File: src/rtl/video_page_engine_if.sv
// Command handshake and page-RAM bus shared by anotherworld_cpu, the video page engine and the RAM.
// The slave view is the engine; the master view is its environment (CPU side plus RAM read data).
interface video_page_engine_if #(
  parameter int PIX_AW = 16
);
  logic              cmd_valid;
  logic              cmd_ready;
  logic [1:0]        cmd_op;
  logic [7:0]        cmd_a;
  logic [7:0]        cmd_b;
  logic              cmd_done;
  logic [PIX_AW+1:0] mem_addr;
  logic              mem_we;
  logic              mem_re;
  logic [3:0]        mem_wdata;
  logic [3:0]        mem_rdata;

  modport master (
    output cmd_valid, cmd_op, cmd_a, cmd_b, mem_rdata,
    input  cmd_ready, cmd_done, mem_addr, mem_we, mem_re, mem_wdata
  );

  modport slave (
    input  cmd_valid, cmd_op, cmd_a, cmd_b, mem_rdata,
    output cmd_ready, cmd_done, mem_addr, mem_we, mem_re, mem_wdata
  );
endinterface

File: src/rtl/video_page_engine.sv
// Executes the VM video opcodes (select/fill/copy/blit) one at a time against a 4-page 4bpp RAM,
// and owns the work-page and display-page registers.
module video_page_engine #(
  parameter int PIXELS = 64000,
  parameter int PIX_AW = 16
) (
  input  logic               clk,
  input  logic               reset,
  video_page_engine_if.slave bus,
  input  logic               vsync,
  output logic [1:0]         work_page,
  output logic [1:0]         display_page
);

  typedef enum logic [2:0] {
    S_IDLE,
    S_FILL,
    S_COPY_RD,
    S_COPY_WR,
    S_BLIT_WAIT
  } state_t;

  localparam logic [1:0]        OP_SELECT = 2'd0;
  localparam logic [1:0]        OP_FILL   = 2'd1;
  localparam logic [1:0]        OP_COPY   = 2'd2;
  localparam logic [1:0]        OP_BLIT   = 2'd3;
  localparam logic [PIX_AW-1:0] LAST_PIX  = PIX_AW'(PIXELS - 1);

  state_t            r_state;
  state_t            w_next;
  logic [1:0]        r_work;
  logic [1:0]        r_disp;
  logic [1:0]        r_src;
  logic [1:0]        r_dst;
  logic [3:0]        r_color;
  logic [PIX_AW-1:0] r_cnt;
  logic              r_done;
  logic              r_vsync;
  logic              r_vsyncInWait;

  logic              w_accept;
  logic [1:0]        w_pageA;
  logic [1:0]        w_pageB;
  logic              w_lastPix;
  logic              w_vsyncRise;
  logic              w_done;
  logic              w_we;
  logic              w_re;
  logic [PIX_AW+1:0] w_addr;
  logic [3:0]        w_wdata;

  // 0xFE/0xFF alias the current display/work page; everything else uses its low two bits.
  function automatic logic [1:0] resolvePage(input logic [7:0] op,
                                             input logic [1:0] work,
                                             input logic [1:0] disp);
    case (op)
      8'hFE:   return disp;
      8'hFF:   return work;
      default: return op[1:0];
    endcase
  endfunction

  assign w_accept  = bus.cmd_valid && (r_state == S_IDLE);
  assign w_pageA   = resolvePage(bus.cmd_a, r_work, r_disp);
  assign w_pageB   = resolvePage(bus.cmd_b, r_work, r_disp);
  assign w_lastPix = (r_cnt == LAST_PIX);
  // Only an edge whose low and high samples were both taken while waiting may complete a blit.
  assign w_vsyncRise = r_vsyncInWait && !r_vsync && vsync;

  always_ff @(posedge clk or posedge reset) begin
    if (reset) begin
      r_state <= S_IDLE;
    end else begin
      r_state <= w_next;
    end
  end

  always_comb begin
    w_next  = r_state;
    w_done  = 1'b0;
    w_we    = 1'b0;
    w_re    = 1'b0;
    w_addr  = '0;
    w_wdata = '0;
    case (r_state)
      S_IDLE: begin
        if (w_accept) begin
          case (bus.cmd_op)
            OP_SELECT: w_done = 1'b1;
            OP_FILL:   w_next = S_FILL;
            OP_COPY: begin
              if (w_pageA == w_pageB) w_done = 1'b1;
              else                    w_next = S_COPY_RD;
            end
            OP_BLIT:   w_next = S_BLIT_WAIT;
            default:   w_next = S_IDLE;
          endcase
        end
      end
      S_FILL: begin
        w_we    = 1'b1;
        w_addr  = {r_dst, r_cnt};
        w_wdata = r_color;
        if (w_lastPix) begin
          w_next = S_IDLE;
          w_done = 1'b1;
        end
      end
      S_COPY_RD: begin
        w_re   = 1'b1;
        w_addr = {r_src, r_cnt};
        w_next = S_COPY_WR;
      end
      S_COPY_WR: begin
        w_we    = 1'b1;
        w_addr  = {r_dst, r_cnt};
        w_wdata = bus.mem_rdata;
        if (w_lastPix) begin
          w_next = S_IDLE;
          w_done = 1'b1;
        end else begin
          w_next = S_COPY_RD;
        end
      end
      S_BLIT_WAIT: begin
        if (w_vsyncRise) begin
          w_next = S_IDLE;
          w_done = 1'b1;
        end
      end
      default: w_next = S_IDLE;
    endcase
  end

  always_ff @(posedge clk or posedge reset) begin
    if (reset) begin
      r_work        <= 2'd0;
      r_disp        <= 2'd1;
      r_src         <= 2'd0;
      r_dst         <= 2'd0;
      r_color       <= 4'd0;
      r_cnt         <= '0;
      r_done        <= 1'b0;
      r_vsync       <= 1'b0;
      r_vsyncInWait <= 1'b0;
    end else begin
      r_done        <= w_done;
      r_vsync       <= vsync;
      r_vsyncInWait <= (r_state == S_BLIT_WAIT);
      if (w_accept) begin
        r_cnt   <= '0;
        r_src   <= w_pageA;
        r_dst   <= (bus.cmd_op == OP_COPY) ? w_pageB : w_pageA;
        r_color <= bus.cmd_b[3:0];
        if (bus.cmd_op == OP_SELECT) r_work <= w_pageA;
      end else if ((r_state == S_FILL || r_state == S_COPY_WR) && !w_lastPix) begin
        r_cnt <= r_cnt + 1'b1;
      end
      if (r_state == S_BLIT_WAIT && w_vsyncRise) r_disp <= r_dst;
    end
  end

  assign bus.cmd_ready = (r_state == S_IDLE);
  assign bus.cmd_done  = r_done;
  assign bus.mem_addr  = w_addr;
  assign bus.mem_we    = w_we;
  assign bus.mem_re    = w_re;
  assign bus.mem_wdata = w_wdata;
  assign work_page     = r_work;
  assign display_page  = r_disp;

endmodule

File: src/flat_wrapper.sv
// flat-port wrapper written by rule: the top's interface ports become plain ports
module video_page_engine_flat 
#(
  parameter int PIXELS = 64000,
  parameter int PIX_AW = 16
)
  (clk, reset, vsync, work_page, display_page, bus_cmd_valid, bus_cmd_op, bus_cmd_a, bus_cmd_b, bus_mem_rdata, bus_cmd_ready, bus_cmd_done, bus_mem_addr, bus_mem_we, bus_mem_re, bus_mem_wdata);
  video_page_engine_if #(.PIX_AW(PIX_AW)) bus_i ();
  input  logic clk;
  input  logic reset;
  input  logic vsync;
  output logic [1:0] work_page;
  output logic [1:0] display_page;
  input wire logic [$bits(bus_i.cmd_valid)-1:0] bus_cmd_valid;
  input wire logic [$bits(bus_i.cmd_op)-1:0] bus_cmd_op;
  input wire logic [$bits(bus_i.cmd_a)-1:0] bus_cmd_a;
  input wire logic [$bits(bus_i.cmd_b)-1:0] bus_cmd_b;
  input wire logic [$bits(bus_i.mem_rdata)-1:0] bus_mem_rdata;
  output wire logic [$bits(bus_i.cmd_ready)-1:0] bus_cmd_ready;
  output wire logic [$bits(bus_i.cmd_done)-1:0] bus_cmd_done;
  output wire logic [$bits(bus_i.mem_addr)-1:0] bus_mem_addr;
  output wire logic [$bits(bus_i.mem_we)-1:0] bus_mem_we;
  output wire logic [$bits(bus_i.mem_re)-1:0] bus_mem_re;
  output wire logic [$bits(bus_i.mem_wdata)-1:0] bus_mem_wdata;
  assign bus_i.cmd_valid = bus_cmd_valid;
  assign bus_i.cmd_op = bus_cmd_op;
  assign bus_i.cmd_a = bus_cmd_a;
  assign bus_i.cmd_b = bus_cmd_b;
  assign bus_i.mem_rdata = bus_mem_rdata;
  assign bus_cmd_ready = bus_i.cmd_ready;
  assign bus_cmd_done = bus_i.cmd_done;
  assign bus_mem_addr = bus_i.mem_addr;
  assign bus_mem_we = bus_i.mem_we;
  assign bus_mem_re = bus_i.mem_re;
  assign bus_mem_wdata = bus_i.mem_wdata;
  video_page_engine #(.PIXELS(PIXELS), .PIX_AW(PIX_AW)) u_core (.clk(clk), .reset(reset), .bus(bus_i), .vsync(vsync), .work_page(work_page), .display_page(display_page));
endmodule
File: config.mk
export PLATFORM = ihp-sg13g2
export DESIGN_NAME = video_page_engine_flat
export DESIGN_NICKNAME = d
export VERILOG_FILES = /design/src/rtl/video_page_engine_if.sv /design/src/rtl/video_page_engine.sv /design/src/flat_wrapper.sv
export SDC_FILE = /design/constraint.sdc
export NUM_CORES = 1
export LEC_CHECK = 0
export ABC_AREA = 0
export BUFFER_PORTS_ARGS = -buffer_cell sg13g2_buf_1
export CELL_PAD_IN_SITES_DETAIL_PLACEMENT = 0
export CELL_PAD_IN_SITES_GLOBAL_PLACEMENT = 1
export CORE_ASPECT_RATIO = 0.5
export CORE_MARGIN = 17
export CORE_UTILIZATION = 35
export DETAILED_ROUTE_END_ITERATION = 8
export GPL_ROUTABILITY_DRIVEN = 0
export GPL_TIMING_DRIVEN = 0
export MAX_ROUTING_LAYER = Metal4
export PLACE_DENSITY_LB_ADDON = 0.1
export SLEW_MARGIN = 20
export SYNTH_ARGS = -nofsm -noshare
export SYNTH_HDL_FRONTEND = slang
export SYNTH_SLANG_ARGS = --single-unit
export TNS_END_PERCENT = 100
File: constraint.sdc
create_clock -name clk -period 2 [get_ports clk]
set_clock_uncertainty 0.1 [all_clocks]
set_input_delay 0.1 -clock clk [delete_from_list [all_inputs] [get_ports clk]]
set_output_delay 0.1 -clock clk [all_outputs]
set_load 0.005 [all_outputs]
# [Word-level counts from Yosys, hierarchy flattened]
# Index checks and enable logic that the tools add are counted.
[classes] n_eq_ne=18 muxes=22 addsub=1 n_reduce_logical=14
[op_table] op="$pmux W18 S2" count=1
[op_table] op="$eq A8 B8 Y1 const B" count=4
[op_table] op="$mux W16" count=2
[op_table] op="$add A16 B1 Y16 const B" count=1
[op_table] op="$eq A16 B16 Y1 const B" count=1
[op_table] op="$pmux W3 S5" count=1
[op_table] op="$mux W3" count=4
[op_table] op="$pmux W3 S3" count=1
[op_table] op="$pmux W2 S2" count=2
[op_table] op="$pmux W4 S2" count=1
[op_table] op="$eq A3 B2 Y1 const B" count=2
[op_table] op="$mux W1" count=6
[op_table] op="$ne A2 B1 Y1 const B" count=3
[op_table] op="$logic_and A1 B1 Y1" count=5
[op_table] op="$reduce_and A5 Y1" count=1
[op_table] op="$eq A2 B2 Y1 const B" count=2
[op_table] op="$mux W2" count=2
[op_table] op="$ne A4 B1 Y1 const B" count=1
[op_table] op="$eq A3 B1 Y1 const B" count=1
[op_table] op="$eq A3 B3 Y1 const B" count=1
[op_table] op="$logic_not A3 Y1" count=1
[op_table] op="$ne A3 B3 Y1 const B" count=1
[op_table] op="$pmux W1 S3" count=1
[op_table] op="$eq A2 B1 Y1 const B" count=1
[op_table] op="other kinds (8)" count=9
[word_totals] reg_bits=34 output_inout_bits=30 in_bits=26

# [Logic depth before layout (Yosys ltp)]
# Gate-level depths: netlist of run 1.
[depth] ltp_word=7 mapped_depth=7 depth_no_buf=7

# [Worst setup path after synthesis of run 1]
# No wires, ideal clock.
[synth_path] path_type="register to register" start="register u_core.r_cnt[0]" end="register u_core.r_cnt[15]" t_required_ns=1.779 synth_period_minus_slack_ns=1.313 slack_ns=0.687 path_stages_with_launch=7 arrival_time_ns=1.092 cell_sequence="dfrbpq_1 -> and4_1 -> nand4_1 -> nor3_2 -> nand3_1 -> xor2_1 -> nor2_2"
[synth_via] elab_chain_cells=4
[synth_lines] item="start: declaration" line="video_page_engine.sv:36" source="logic [PIX_AW-1:0] r_cnt;"
[synth_lines] item="start signal: assignment" line="video_page_engine.sv:157" source="r_cnt <= r_cnt + 1'b1;"
[synth_lines] item="branches (longest 4 deep; another with $add A16 B1 Y16)"
# Parallel ways; which one is timed is not known. The select of a mux whose other input is x is not followed.
# A chain may end at the register's enable or synchronous reset.

# [Worst setup path in the final report of run 1]
[layout_path] start="register u_core.r_state[1]" end="output port bus_mem_addr[12]"
[layout_via] elab_chain_cells=3
[layout_lines] item="start: declaration" line="video_page_engine.sv:29" source="state_t r_state;"
[layout_lines] item="start signal: assignment" line="video_page_engine.sv:74" source="r_state <= w_next;"
[layout_lines] item="$eq A3 B2 Y1 / $eq A3 B1 Y1 (equally long branches)" line="video_page_engine.sv:85" source="case (r_state)"
[layout_lines] item="$reduce_or A2 Y1 (no source line)"
[layout_lines] item="$pmux W18 S2 (*)" line="video_page_engine.sv:85"
[layout_lines] item="end: declaration" line="flat_wrapper.sv:21" source="output wire logic [$bits(bus_i.mem_addr)-1:0] bus_mem_addr;"
# Mark *: on every way between the ends. The rest lies on a longest branch, timed or not.

==> impl_results.md, run 1 <==
* Status: finished clean
* Layout fillers at 573
* Multi-input logic area at between 0.0015 and 0.002 mm²
* Yosys cell types at 28
* CP Data Required Time at about 1.8 ns
* Rows at 17
* PD cells at 536 mW/mm²
* Final setup TNS at 0 ns
* Initial Util at roughly two fifths
* Tap cells at 0
* Metal4 usage at 0%
* Die Y at just over 100 µm
* Area growth from synthesis to layout at 20.5%
* Layout Cells excl Fill at slightly below 300
* I/O Buffers at 55
* Crit Path Class: reg -> out
* Cell area after synthesis at roughly 0.0034 mm²
* Register bit count reported by yosys at 34
* Ys Warns at 1
* ANT cells at 0
* Final Max Slew Viols at 0
* Clk slew on worst S/H paths at 0.04 ns
* DIE WIDTH at 173 µm
* Share of layout cells above drive strength 1 at 6.16%
* Routed wl Metal3 at 3.39 mm
* Critical Path Fanout Max at 8
* Grt Metal2 use at 13.5%
* Sink Count at 34
* GRT Total Usage at roughly 8.1%
* Setup bufs post-CTS at 0
* DR WL/cell at around 24 µm
* Clock latency at the later pin of the worst-skew pair at 0.23 ns
* Vias in the first global route at between 1,500 and 2,000
* Final nets at 314
* Relative slew margins at 82.6%
* Mapped Cells at ~210
* Remaining Overflow, GRT at 0
* Sequential area share after synthesis at between 40% and 50%
* Clock Path Buffers at 2
* # setup viols final at 0
* Initial drt markers at 70
* First-pass GRT wire length at ~12 mm
* GRT Metal3 Usage at between 10% and 20%
* Tmin final at around 1.6 ns
* Busiest grt layer: Metal2
* Leakage at around 310 nW
* Initial antenna violation count at 0
* Tcrit/Tclk final at roughly four fifths
* I/O pins at 56
* WL Metal2 at ~3.5 mm
* Register area at roughly 0.0017 mm²
* Worst min path class: in -> reg
* Final Hold Viols at 0
* Largest net degree at the start of global routing at 9
* CP arrival at approximately 1.4 ns
* RSZ-0062 raised after global routing: no
* Utilization after layout at between 40% and 50%
* Post-CTS Hold Buffers at 4
* Total Die Area at about 0.018 mm²
* Maximum vdd ir drop at roughly 5.6 mV
* Post-DP HPWL at ~5.5 mm
* Inst Count DP at approximately 270
* DR pass1 iterations at 4
* Num CTS Buffers at 9
* CORE AREA at 0.00888 mm²
* Setup crit end kind: output pin
* Vias/cell at between 5 and 6
* Resized Gates After CTS at 0
* Syn avg cell area at 16.2 µm²
* WL final at 6.96 mm
* ANT nets after route at 0
* CTS tree: done
* DRC at 0
* Max-fanout violation count at 0
* Commonest non-fill, non-tap cells in the layout: 67 x buf_1, 34 x dfrbpq_1, 22 x nand2_1
* Fmax achieved at 611 MHz
* Detailed-route via count at 1,628
* Mapped Nets at roughly 240
* CTS Root Cell: buf_4
* Startpoint Class: register
* Metal4 routed wirelength at approximately 20 µm
* Commonest non-fill, non-tap cell in the layout: buf_1
* CTS H-tree depth at 3
* Worst Tran Pin Value at 0.437 ns
* Max-Cap Viols at 0
==> worst max-delay path, stage by stage, from the launching register on <==
cell      delay, ns
dfrbpq_1       0.18
buf_2          0.08
buf_1          0.15
nor2_1         0.07
nor2_1         0.25
buf_1          0.15
buf_1          0.15
and2_1         0.12
buf_1          0.08
==> flip-flops by register name, indices dropped and copies added, names as in the netlist <==
| signal | count |
|---|---|
| u_core.r_src | 2 |
| u_core.r_state | 3 |
| u_core.r_dst | 2 |
| u_core.r_vsyncInWait | 1 |
| u_core.work_page | 2 |
| u_core.bus.cmd_done | 1 |
| u_core.display_page | 2 |
| u_core.r_vsync | 1 |
| u_core.r_cnt | 16 |
| u_core.r_color | 4 |
==> worst paths after layout <==
check                                  startpoint                  end  slack, ns  depth (start not counted)
worst max-delay path            u_core.r_state[1]     bus_mem_addr[12]       0.36                          8
worst min-delay path                 bus_cmd_b[1]    u_core.r_color[1]       0.02                          2
worst max register to register  u_core.r_state[1]  u_core.work_page[0]       0.43                          6
worst min register to register    u_core.r_dst[0]      u_core.r_dst[0]       0.20                          2
max in group asynchronous                   reset     u_core.r_cnt[14]       1.07                          5
min in group asynchronous                   reset      u_core.r_cnt[7]       0.18                          3
==> final cells by class <==
cell class / count / area share (%)
Clock buffer: 9 / 3.21
Inverter: 12 / 1.74
Multi-Input combinational cell: 158 / 39.3
Buffer: 5 / 0.980
Clock inverter: 6 / 0.802
Sequential cell: 34 / 40.9
Timing Repair Buffer: 68 / 13.0
==> kinds of logic after synthesis <==
kind of cell	synth area share (%)
AND/OR/NAND/NOR	29.4
flip-flops	49.3
AO/OA/AOI/OAI	7.41
buffers and inverters	3.28
XOR/XNOR	6.87
multiplexers	3.76
==> report_power, final <==
group	switching, mW	internal, mW
Combinational	0.340	0.251
Clock	0.171	0.174
Sequential	0.0806	1.17
Total	0.592	1.59
==> through the flow <==
step / worst slack (ns) / hold WS [ns] / total power, mW / cell area [µm²]
finish: 0.362 / 0.0168 / 2.18 / 4070
global route: 0.178 / 0.00161 / 2.33 / 4070
CTS: 0.294 / 0.00465 / 2.22 / 4070
detailed placement: 0.445 / 0.0976 / 1.86 / 3840
global placement: 0.466 / 0.0939 / 1.83 / 3780
floorplan: 0.687 / 0.0322 / 1.62 / 3380
==> synth_stat cells <==
cell type | instances | area (µm²)
nor2_1 | 21 | 152
xor2_1 | 10 | 145
a21oi_1 | 12 | 109
inv_1 | 11 | 59.9
nand2_1 | 22 | 160
nor3_2 | 1 | 16.3
nand4_1 | 8 | 87.1
xnor2_1 | 6 | 87.1
nor3_1 | 6 | 54.4
and4_1 | 3 | 43.5
and3_1 | 3 | 38.1
mux2_1 | 7 | 127
buf_2 | 2 | 18.1
nand3b_1 | 2 | 25.4
nand2b_2 | 1 | 14.5
nor2_2 | 3 | 32.7
o21ai_1 | 10 | 90.7
inv_4 | 1 | 10.9
nor4_1 | 5 | 54.4
a221oi_1 | 1 | 14.5
nand2b_1 | 3 | 27.2
buf_1 | 3 | 21.8
a22oi_1 | 2 | 21.7
a21oi_2 | 1 | 14.5
nand3_1 | 10 | 90.7
and2_1 | 20 | 181
dfrbpq_1 | 34 | 1670
or4_1 | 1 | 14.5
==> layer usage <==
layer | share of wire (%) | up-vias
Metal3 | 49 | 6
Metal4 | 0.29 | 0
Metal1 | - | 905
Metal5 | 0 | -
Metal2 | 51 | 717
Power figures use the tool's default switching activity.
==> run 2, diff against run 1 <==
--- a/config.mk
+++ b/config.mk
@@ -5,7 +5,7 @@
 export SDC_FILE = /design/constraint.sdc
 export NUM_CORES = 1
 export LEC_CHECK = 0
-export ABC_AREA = 0
+export ABC_AREA = 1
 export BUFFER_PORTS_ARGS = -buffer_cell sg13g2_buf_1
 export CELL_PAD_IN_SITES_DETAIL_PLACEMENT = 0
 export CELL_PAD_IN_SITES_GLOBAL_PLACEMENT = 1
==> constraint.sdc (replaced) <==
create_clock -name clk -period 1.55 [get_ports clk]
set_clock_uncertainty 0.1 [all_clocks]
set_input_delay 0.0775 -clock clk [delete_from_list [all_inputs] [get_ports clk]]
set_output_delay 0.0775 -clock clk [all_outputs]
set_load 0.005 [all_outputs]
==> run 2 against run 1 <==
Against the previous run:
- final cell count increased by 18%
- sequential cell count unchanged
- power decreased by 12%
- setup slack got worse by 0.27 ns
- global-route usage increased by 0.14 points
- count of clock-buffer cells in the layout unchanged
- combinational power decreased by 91%
- utilization decreased by 1.3 points
- first-iteration DRC count increased by 93%
- critical path depth increased by 2
- cell area increased by 4.8%
==> impl_results.md, run 2 <==
* Status: finished clean (unchanged)
* Commonest non-fill, non-tap cells in the layout: 68 x buf_1, 52 x nand2_1, 47 x inv_1 (was 67 x buf_1, 34 x dfrbpq_1, 22 x nand2_1)
* Synth area leader: dfrbpq_1 (unchanged)
* Worst slack, placed at -0.00954 ns (was 0.445 ns)
* Worst min-delay path startpoint: bus_cmd_b[2] (was bus_cmd_b[1])
* Largest regs: u_core.r_cnt: 16 flops, u_core.r_color: 4 flops, u_core.r_state: 3 flops (unchanged)
* Comb pwr share at 2.9% (was 27.0%)
* Tcrit/Tclk final at 94.0%
* CP Data Required Time at 1.49 ns (was 1.80 ns)
* Cell area after synthesis at 0.00350 mm² (was 0.00338 mm²)
* # setup viols final at 0 (unchanged)
* Clock Power Share at 36.3% (was 15.8%)
* Remaining Overflow, GRT at 0 (unchanged)
* Setup crit end kind: register (was output pin)
* PD cells at 448 mW/mm² (was 536 mW/mm²)
* Leakage at 340 nW (was 311 nW)
* DIE WIDTH at 175 µm (was 173 µm)
* Sw frac at 15.2% (was 27.1%)
* Synth top area share at 47.6% (was 49.3%)
* Sequential area share after synthesis at 47.6% (was 49.3%)
* WHS Path Cells at 3 (was 2)
* I/O pins at 56 (unchanged)
* CORE AREA at 0.00957 mm² (was 0.00888 mm²)
* DR pass1 iterations at 4 (unchanged)
* Sink Count at 34 (unchanged)
* Synth area leaders: dfrbpq_1 48%, nand2_1 11%, nor2_1 8.9%, inv_1 6.4%, o21ai_1 5.2% (was dfrbpq_1 49%, and2_1 5.4%, nand2_1 4.7%, nor2_1 4.5%, xor2_1 4.3%)
* Power Internal at 1.62 mW (was 1.59 mW)
* Register bit count reported by yosys at 34 (unchanged)
* DRC at 0 (unchanged)
* Detailed-route via count at 1,852 (was 1,628)
* Count leader, synth: nand2_1 (was dfrbpq_1)
* Tap cells at 0 (unchanged)
* Area growth from synthesis to layout at 21.9% (was 20.5%)
* Die Y at 105 µm (was 103 µm)
* ANT nets after route at 0 (unchanged)
* Post-synth top cells: 53 x nand2_1, 43 x nor2_1, 41 x inv_1 (was 34 x dfrbpq_1, 22 x nand2_1, 21 x nor2_1)
* R2R setup slack at 0.09 ns (was 0.43 ns)
* Final worst slack at 0.0931 ns (was 0.362 ns)
* Yosys cell types at 24 (was 28)
* First-pass GRT wire length at 12.2 mm (was 11.8 mm)
* Utilization after layout at 44.6% (was 45.8%)
* R2r endpoint: u_core.r_cnt[15] (was u_core.work_page[0])
* Register area at 0.00167 mm² (about the same)
* Num CTS Buffers at 9 (unchanged)
* Clk slew on worst S/H paths at 0.03 ns (was 0.04 ns)
* DR WL/cell at 21.6 µm (was 23.8 µm)
* GRT Total Usage at 8.26% (was 8.13%)
* Number of cells on the worst reg-to-reg path at 10 (was 6)
* Mapped Nets at 289 (was 235)
* Share of layout cells above drive strength 1 at 7.23% (was 6.16%)
* CTS tree: done (unchanged)
* Initial antenna violation count at 0 (unchanged)
* Total Die Area at 0.0184 mm² (was 0.0179 mm²)
* Max-Cap Viols at 0 (unchanged)
* Sw power at 291 µW (was 592 µW)
* ANT cells at 0 (unchanged)
* Worst min path class: in -> reg (unchanged)
* Metal4 routed wirelength at 116 µm (was 20 µm)
* Clock latency at the later pin of the worst-skew pair at 0.17 ns (was 0.23 ns)
* Maximum vdd ir drop at 6.61 mV (was 5.59 mV)
* Max-fanout violation count at 0 (unchanged)
* Final nets at 368 (was 314)
* Layout fillers at 642 (was 573)
* Max FFs per register at 16 (unchanged)
* Fmax achieved at approximately 690 MHz
* Initial Util at 36.6% (was 38.0%)
* R2r startpoint: u_core.r_cnt[0] (was u_core.r_state[1])
* Syn avg cell area at 13.3 µm² (was 16.2 µm²)
* Hold-critical path endpoint: u_core.r_color[2] (was u_core.r_color[1])
* Power, Total at 1.91 mW (was 2.18 mW)
* Worst Tran Pin Value at 0.245 ns (was 0.437 ns)
* Finished Cell Area at 0.00427 mm² (was 0.00407 mm²)
* I/O Buffers at 55 (unchanged)
* Synth Flop Type: dfrbpq_1 (unchanged)
* CTS Root Cell: buf_8 (was buf_4)
* Mapped Cells at 263 (was 209)
* Multi-input logic area at 0.00157 mm² (was 0.00160 mm²)
* Critical Path Fanout Max at 3 (was 8)
* Rows at 18 (was 17)
* Vias/cell at 5.35 (was 5.58)
* CTS H-tree depth at 3 (unchanged)
* Initial drt markers at 135 (was 70)
* Clock Path Buffers at 2 (unchanged)
* Vias in the first global route at 2,008 (was 1,846)
* Final setup TNS at 0 ns (unchanged)
* Routed wl Metal3 at 3.57 mm (was 3.39 mm)
* WL final at 7.49 mm (was 6.96 mm)
* Relative slew margins at 90.2% (was 82.6%)
* Commonest non-fill, non-tap cell in the layout: buf_1 (unchanged)
* Largest net degree at the start of global routing at 9 (unchanged)
* Startpoint Class: register (unchanged)
* WL Metal2 at 3.80 mm (was 3.55 mm)
* Tmin final at approximately 1.5 ns
* RSZ-0062 raised after global routing: yes (was no)
* Ys Warns at 1 (unchanged)
* Post-DP HPWL at 6.04 mm (was 5.51 mm)
* Register name with the most flops: u_core.r_cnt (unchanged)
* Final Hold Viols at 0 (unchanged)
* Post-DP Area at 0.00396 mm² (was 0.00384 mm²)
* Crit Path Class: reg -> reg (was reg -> out)
* Final Max Slew Viols at 0 (unchanged)
* Flop pwr share at 60.8% (was 57.1%)
* CP arrival at 1.40 ns (was 1.44 ns)
==> run 2: changes by cell type in the layout (fill, tap and decap cells not counted), sizes merged, moves of 5 or more <==
| cell | previous run | this run |
|---|---|---|
| nand2 | 22 | 56 |
| xor2 | 10 | 0 |
| nor2b | 0 | 7 |
| o21ai | 10 | 20 |
| nor2 | 24 | 46 |
| nand4 | 8 | 3 |
| and2 | 20 | 3 |
| inv | 18 | 49 |
==> run 2: worst max-delay path, cell delays in order, from the launching register on <==
cell and delay, ns:
dfrbpq_1 0.21, nand2_2 0.07, nor3_2 0.11, nand2_2 0.07, nor2_2 0.09, nand4_1 0.11, buf_2 0.11, nor3_2 0.11
nand4_1 0.17, xnor2_1 0.13, nor2_1 0.05
==> run 2: power groups by stage <==
stage                     logic, mW  clock network (mW)  registers, mW
after floorplan              0.0266                   0           1.17
after global placement       0.0502                   0           1.17
after detailed placement     0.0543                   0           1.17
after CTS                    0.0562               0.708           1.16
after global routing         0.0634               0.748           1.16
final                        0.0550               0.694           1.16
==> run 2: what timing repair did <==
| action | 4_1_cts | 5_1_grt |
|---|---|---|
| pin swaps | 1 | 2 |
| hold buffers | 1 | 0 |
| gates resized for setup | 1 | 5 |
| endpoints found under the setup margin | 8 | 13 |
| hold endpoints to repair | 1 | 0 |
| setup buffers | 1 | 2 |
==> run 2: routing by layer <==
metal   GRT usage (%)  vias to the layer above  share of wire [%]
Metal5              -                        -                  0
Metal3           9.99                       24                 48
Metal4              0                        0                1.5
Metal1              -                     1022                  -
Metal2           14.2                      806                 51
==> run 2: cells by family (layout without fill, tap and decap cells) <==
kind of cell	count (synthesis)	count (layout)	synth area share [%]
buffers and inverters	47	130	7.73
multiplexers	3	3	1.56
flip-flops	34	34	47.6
AND/OR/NAND/NOR	140	140	32.6
AO/OA/AOI/OAI	37	37	9.65
XOR/XNOR	2	2	0.830
==> run 2: stage by stage <==
stage | hold WS [ns] | instances
global placement | 0.0752 | 318
detailed placement | 0.0808 | 327
global route | 0.000106 | 346
floorplan | 0.00973 | 263
finish | 0.00864 | 346
CTS | 0.00159 | 344
==> run 2: worst max-delay path by stage <==
stage | from | end | slack (ns) | cells after the start
2_1_floorplan | u_core.r_cnt[0] | u_core.r_cnt[15] | 0.29 | 9
3_3_place_gp | u_core.r_cnt[9] | u_core.r_cnt[7] | 0.005 | 11
3_5_place_dp | u_core.r_state[1] | u_core.r_color[2] | -0.01 | 9
4_1_cts | u_core.r_state[1] | u_core.r_color[2] | 0.04 | 9
5_1_grt | u_core.r_cnt[0] | u_core.r_cnt[15] | -0.002 | 10
6_report | u_core.r_cnt[0] | u_core.r_cnt[15] | 0.09 | 10
==> run 2: layout make-up <==
| cell class | instances | share of cell area [%] |
|---|---|---|
| Sequential cell | 34 | 39.1 |
| Multi-Input combinational cell | 182 | 36.8 |
| Timing Repair Buffer | 68 | 12.0 |
| Inverter | 43 | 5.66 |
| Clock buffer | 9 | 4.98 |
| Clock inverter | 6 | 0.766 |
| Buffer | 4 | 0.681 |
==> run 3, diff against run 2 <==
==> constraint.sdc (replaced) <==
create_clock -name clk -period 1.55 [get_ports clk]
set_clock_uncertainty 0.1 [all_clocks]
set_input_delay 0.31 -clock clk [delete_from_list [all_inputs] [get_ports clk]]
set_output_delay 0.31 -clock clk [all_outputs]
set_load 0.005 [all_outputs]
==> run 3 against run 2 <==
Against the previous run:
- die area did not move
- maximum frequency rose by 0.38%
- utilization rose by 0.17 points
- setup slack improved by 0.0056 ns
- first-iteration DRC count fell by 16%
- sequential power barely moved
- cell area rose by 0.38%
- power barely moved
- count of clock-buffer cells in the layout did not move
- critical path type unchanged
==> impl_results.md, run 3 (synthesis gave the netlist of run 2 again) <==
* Share of layout cells above drive strength 1 at 9.83% (was 7.23%)
* I/O Buffers at 55 (unchanged)
* Max-Cap Viols at 0 (unchanged)
* Max FFs per register at 16 (unchanged)
* Post-CTS Hold Buffers at 0 (was 1)
* Clock latency at the later pin of the worst-skew pair at 0.17 ns (about the same)
* RSZ-0062 raised after global routing: yes (unchanged)
* Final nets at 368 (unchanged)
* Worst min-delay path startpoint: vsync (was bus_cmd_b[2])
* Total Die Area at 0.0184 mm² (unchanged)
* Initial Util at 36.6% (unchanged)
* Final Hold Viols at 0 (unchanged)
* Largest net degree at the start of global routing at 9 (unchanged)
* Tap cells at 0 (unchanged)
* Finished Cell Area at 0.00428 mm² (was 0.00427 mm²)
* Crit Path Class: reg -> reg (unchanged)
* Num CTS Buffers at 9 (unchanged)
* Commonest non-fill, non-tap cell in the layout: buf_1 (unchanged)
* Startpoint Class: register (unchanged)
* Area growth from synthesis to layout at 22.4% (was 21.9%)
* R2r startpoint: u_core.r_cnt[0] (unchanged)
* Setup crit end kind: register (unchanged)
* DIE WIDTH at 175 µm (unchanged)
* Tmin final at 1.45 ns (was 1.46 ns)
* WL final at 7.50 mm (was 7.49 mm)
* Inst Count DP at 327 (unchanged)
* Comb pwr share at 2.8% (was 2.9%)
* Critical Path Fanout Max at 3 (unchanged)
* Clock Path Buffers at 2 (unchanged)
* Fmax achieved at 689 MHz (was 686 MHz)
* Power Internal at 1.62 mW (about the same)
* Initial antenna violation count at 0 (unchanged)
* CTS H-tree depth at 3 (unchanged)
* CTS tree: done (unchanged)
* Power, Total at 1.91 mW (about the same)
* Rows at 18 (unchanged)
* Register name with the most flops: u_core.r_cnt (unchanged)
* R2R setup slack at 0.1 ns (was 0.09 ns)
* Register area at 0.00167 mm² (about the same)
* Worst min path class: in -> reg (unchanged)
* Post-DP Area at 0.00396 mm² (unchanged)
* Flop pwr share at 60.8% (about the same)
* CTS Root Cell: buf_8 (unchanged)
* CP Data Required Time at 1.50 ns (was 1.49 ns)
* Remaining Overflow, GRT at 0 (unchanged)
* Max-fanout violation count at 0 (unchanged)
* Slowest CP cell: dfrbpq_1 (unchanged)
* First-pass GRT wire length at 12.2 mm (unchanged)
* R2r endpoint: u_core.r_cnt[15] (unchanged)
* ANT cells at 0 (unchanged)
* DR pass1 iterations at 4 (unchanged)
* Number of cells on the worst reg-to-reg path at 10 (unchanged)
* Commonest non-fill, non-tap cells in the layout: 68 x buf_1, 51 x nand2_1, 45 x inv_1 (was 68 x buf_1, 52 x nand2_1, 47 x inv_1)
* Detailed-route via count at 1,856 (was 1,852)
* Worst Tran Pin Value at 0.251 ns (was 0.245 ns)
* Initial drt markers at 113 (was 135)
* Maximum vdd ir drop at 7.95 mV (was 6.61 mV)
* Relative slew margins at 90.0% (was 90.2%)
* Sw power at 293 µW (was 291 µW)
* CP arrival at 1.40 ns (about the same)
* WHS Path Cells at 1 (was 3)
* Clock Power Share at 36.4% (was 36.3%)
* DRC at 0 (unchanged)
* # setup viols final at 0 (unchanged)
* Clk slew on worst S/H paths at 0.03 ns (about the same)
* Vias in the first global route at 2,008 (unchanged)
* Largest regs: u_core.r_cnt: 16 flops, u_core.r_color: 4 flops, u_core.r_state: 3 flops (unchanged)
* Vias/cell at 5.36 (was 5.35)
* Hold-critical path endpoint: u_core.r_vsync (was u_core.r_color[2])
* Status: finished clean (unchanged)
* GRT Total Usage at 8.26% (unchanged)
* Crit-path max cell delay at 0.21 ns (about the same)
* Leakage at 340 nW (about the same)
* Layout fillers at 640 (was 642)
* Final Max Slew Viols at 0 (unchanged)
* Multi-input logic area at 0.00159 mm² (was 0.00157 mm²)
* I/O pins at 56 (unchanged)
* DR WL/cell at 21.7 µm (was 21.6 µm)
* Sink Count at 34 (unchanged)
* Tcrit/Tclk final at 93.6% (was 94.0%)
* Die Y at 105 µm (unchanged)
* Critical path cell sequence: nand2_2 -> nor3_2 -> nand2_2 -> nor2_2 -> nand4_1 -> buf_2 -> nor3_2 -> nand4_1 -> xnor2_1 -> nor2_1 (unchanged)
* ANT nets after route at 0 (unchanged)
* PD cells at 447 mW/mm² (was 448 mW/mm²)
* Post-DP HPWL at 6.04 mm (unchanged)
* Layout Cells excl Fill at 346 (unchanged)
* Worst slack, placed at -0.0703 ns (was -0.00954 ns)
* CORE AREA at 0.00957 mm² (unchanged)
* Sw frac at 15.3% (was 15.2%)
* Final worst slack at 0.0986 ns (was 0.0931 ns)
==> run 3: metrics by stage <==
stage	TNS [ns]	utilization, %	hold slack (ns)
6_report	0	44.7	0.134
5_1_grt	-0.00508	44.7	0.120
4_1_cts	-0.00866	44.1	0.125
3_5_place_dp	-0.205	41.4	0.183
3_3_place_gp	-0.103	40.7	0.177
2_1_floorplan	0	-	0.158
==> run 3: routing by layer <==
metal   GRT usage [%]  routed length (µm)  vias up
Metal1              -                   -     1016
Metal2           14.2                3840      820
Metal3           9.99                3590       20
Metal4              0                  74        0
Metal5              -                   0        -
==> run 3: worst max path at each step <==
| stage | endpoint | start | depth (start not counted) |
|---|---|---|---|
| final | u_core.r_cnt[15] | u_core.r_cnt[0] | 10 |
| after global routing | bus_mem_wdata[0] | u_core.r_state[0] | 7 |
| after CTS | bus_mem_addr[14] | u_core.r_state[1] | 7 |
| after detailed placement | u_core.r_state[1] | bus_cmd_a[1] | 14 |
| after global placement | u_core.r_state[1] | bus_cmd_a[7] | 15 |
| after floorplan | u_core.r_state[1] | bus_cmd_a[7] | 14 |
==> run 3: repair_timing <==
| item | 4_1_cts | 5_1_grt |
|---|---|---|
| gates resized for setup | 3 | 12 |
| setup buffers | 1 | 3 |
| setup endpoints to repair | 17 | 26 |
| pin swaps | 1 | 2 |
==> run 3: area by class of cell <==
cell class	instances	share of cell area, %
clock buffer	9	4.96
buffer	4	0.678
clock inverter	6	0.763
sequential	34	39.0
multi-input combinational	182	37.1
inverter	43	5.72
timing repair buffer	68	11.8
==> run 3: worst max-delay path, delay by kind of cell, from the launching register on <==
kind          cells  cell delay, ns
flops             1            0.21
xor+xnor          1            0.13
simple gates      8            0.78
buf+inv           1            0.11
==> run 3: power by group through the flow <==
stage / Sequential, mW / Clock, mW / Combinational [mW]
finish: 1.16 / 0.696 / 0.0543
global route: 1.16 / 0.748 / 0.0626
CTS: 1.16 / 0.708 / 0.0547
detailed placement: 1.17 / 0 / 0.0543
global placement: 1.17 / 0 / 0.0502
floorplan: 1.17 / 0 / 0.0266
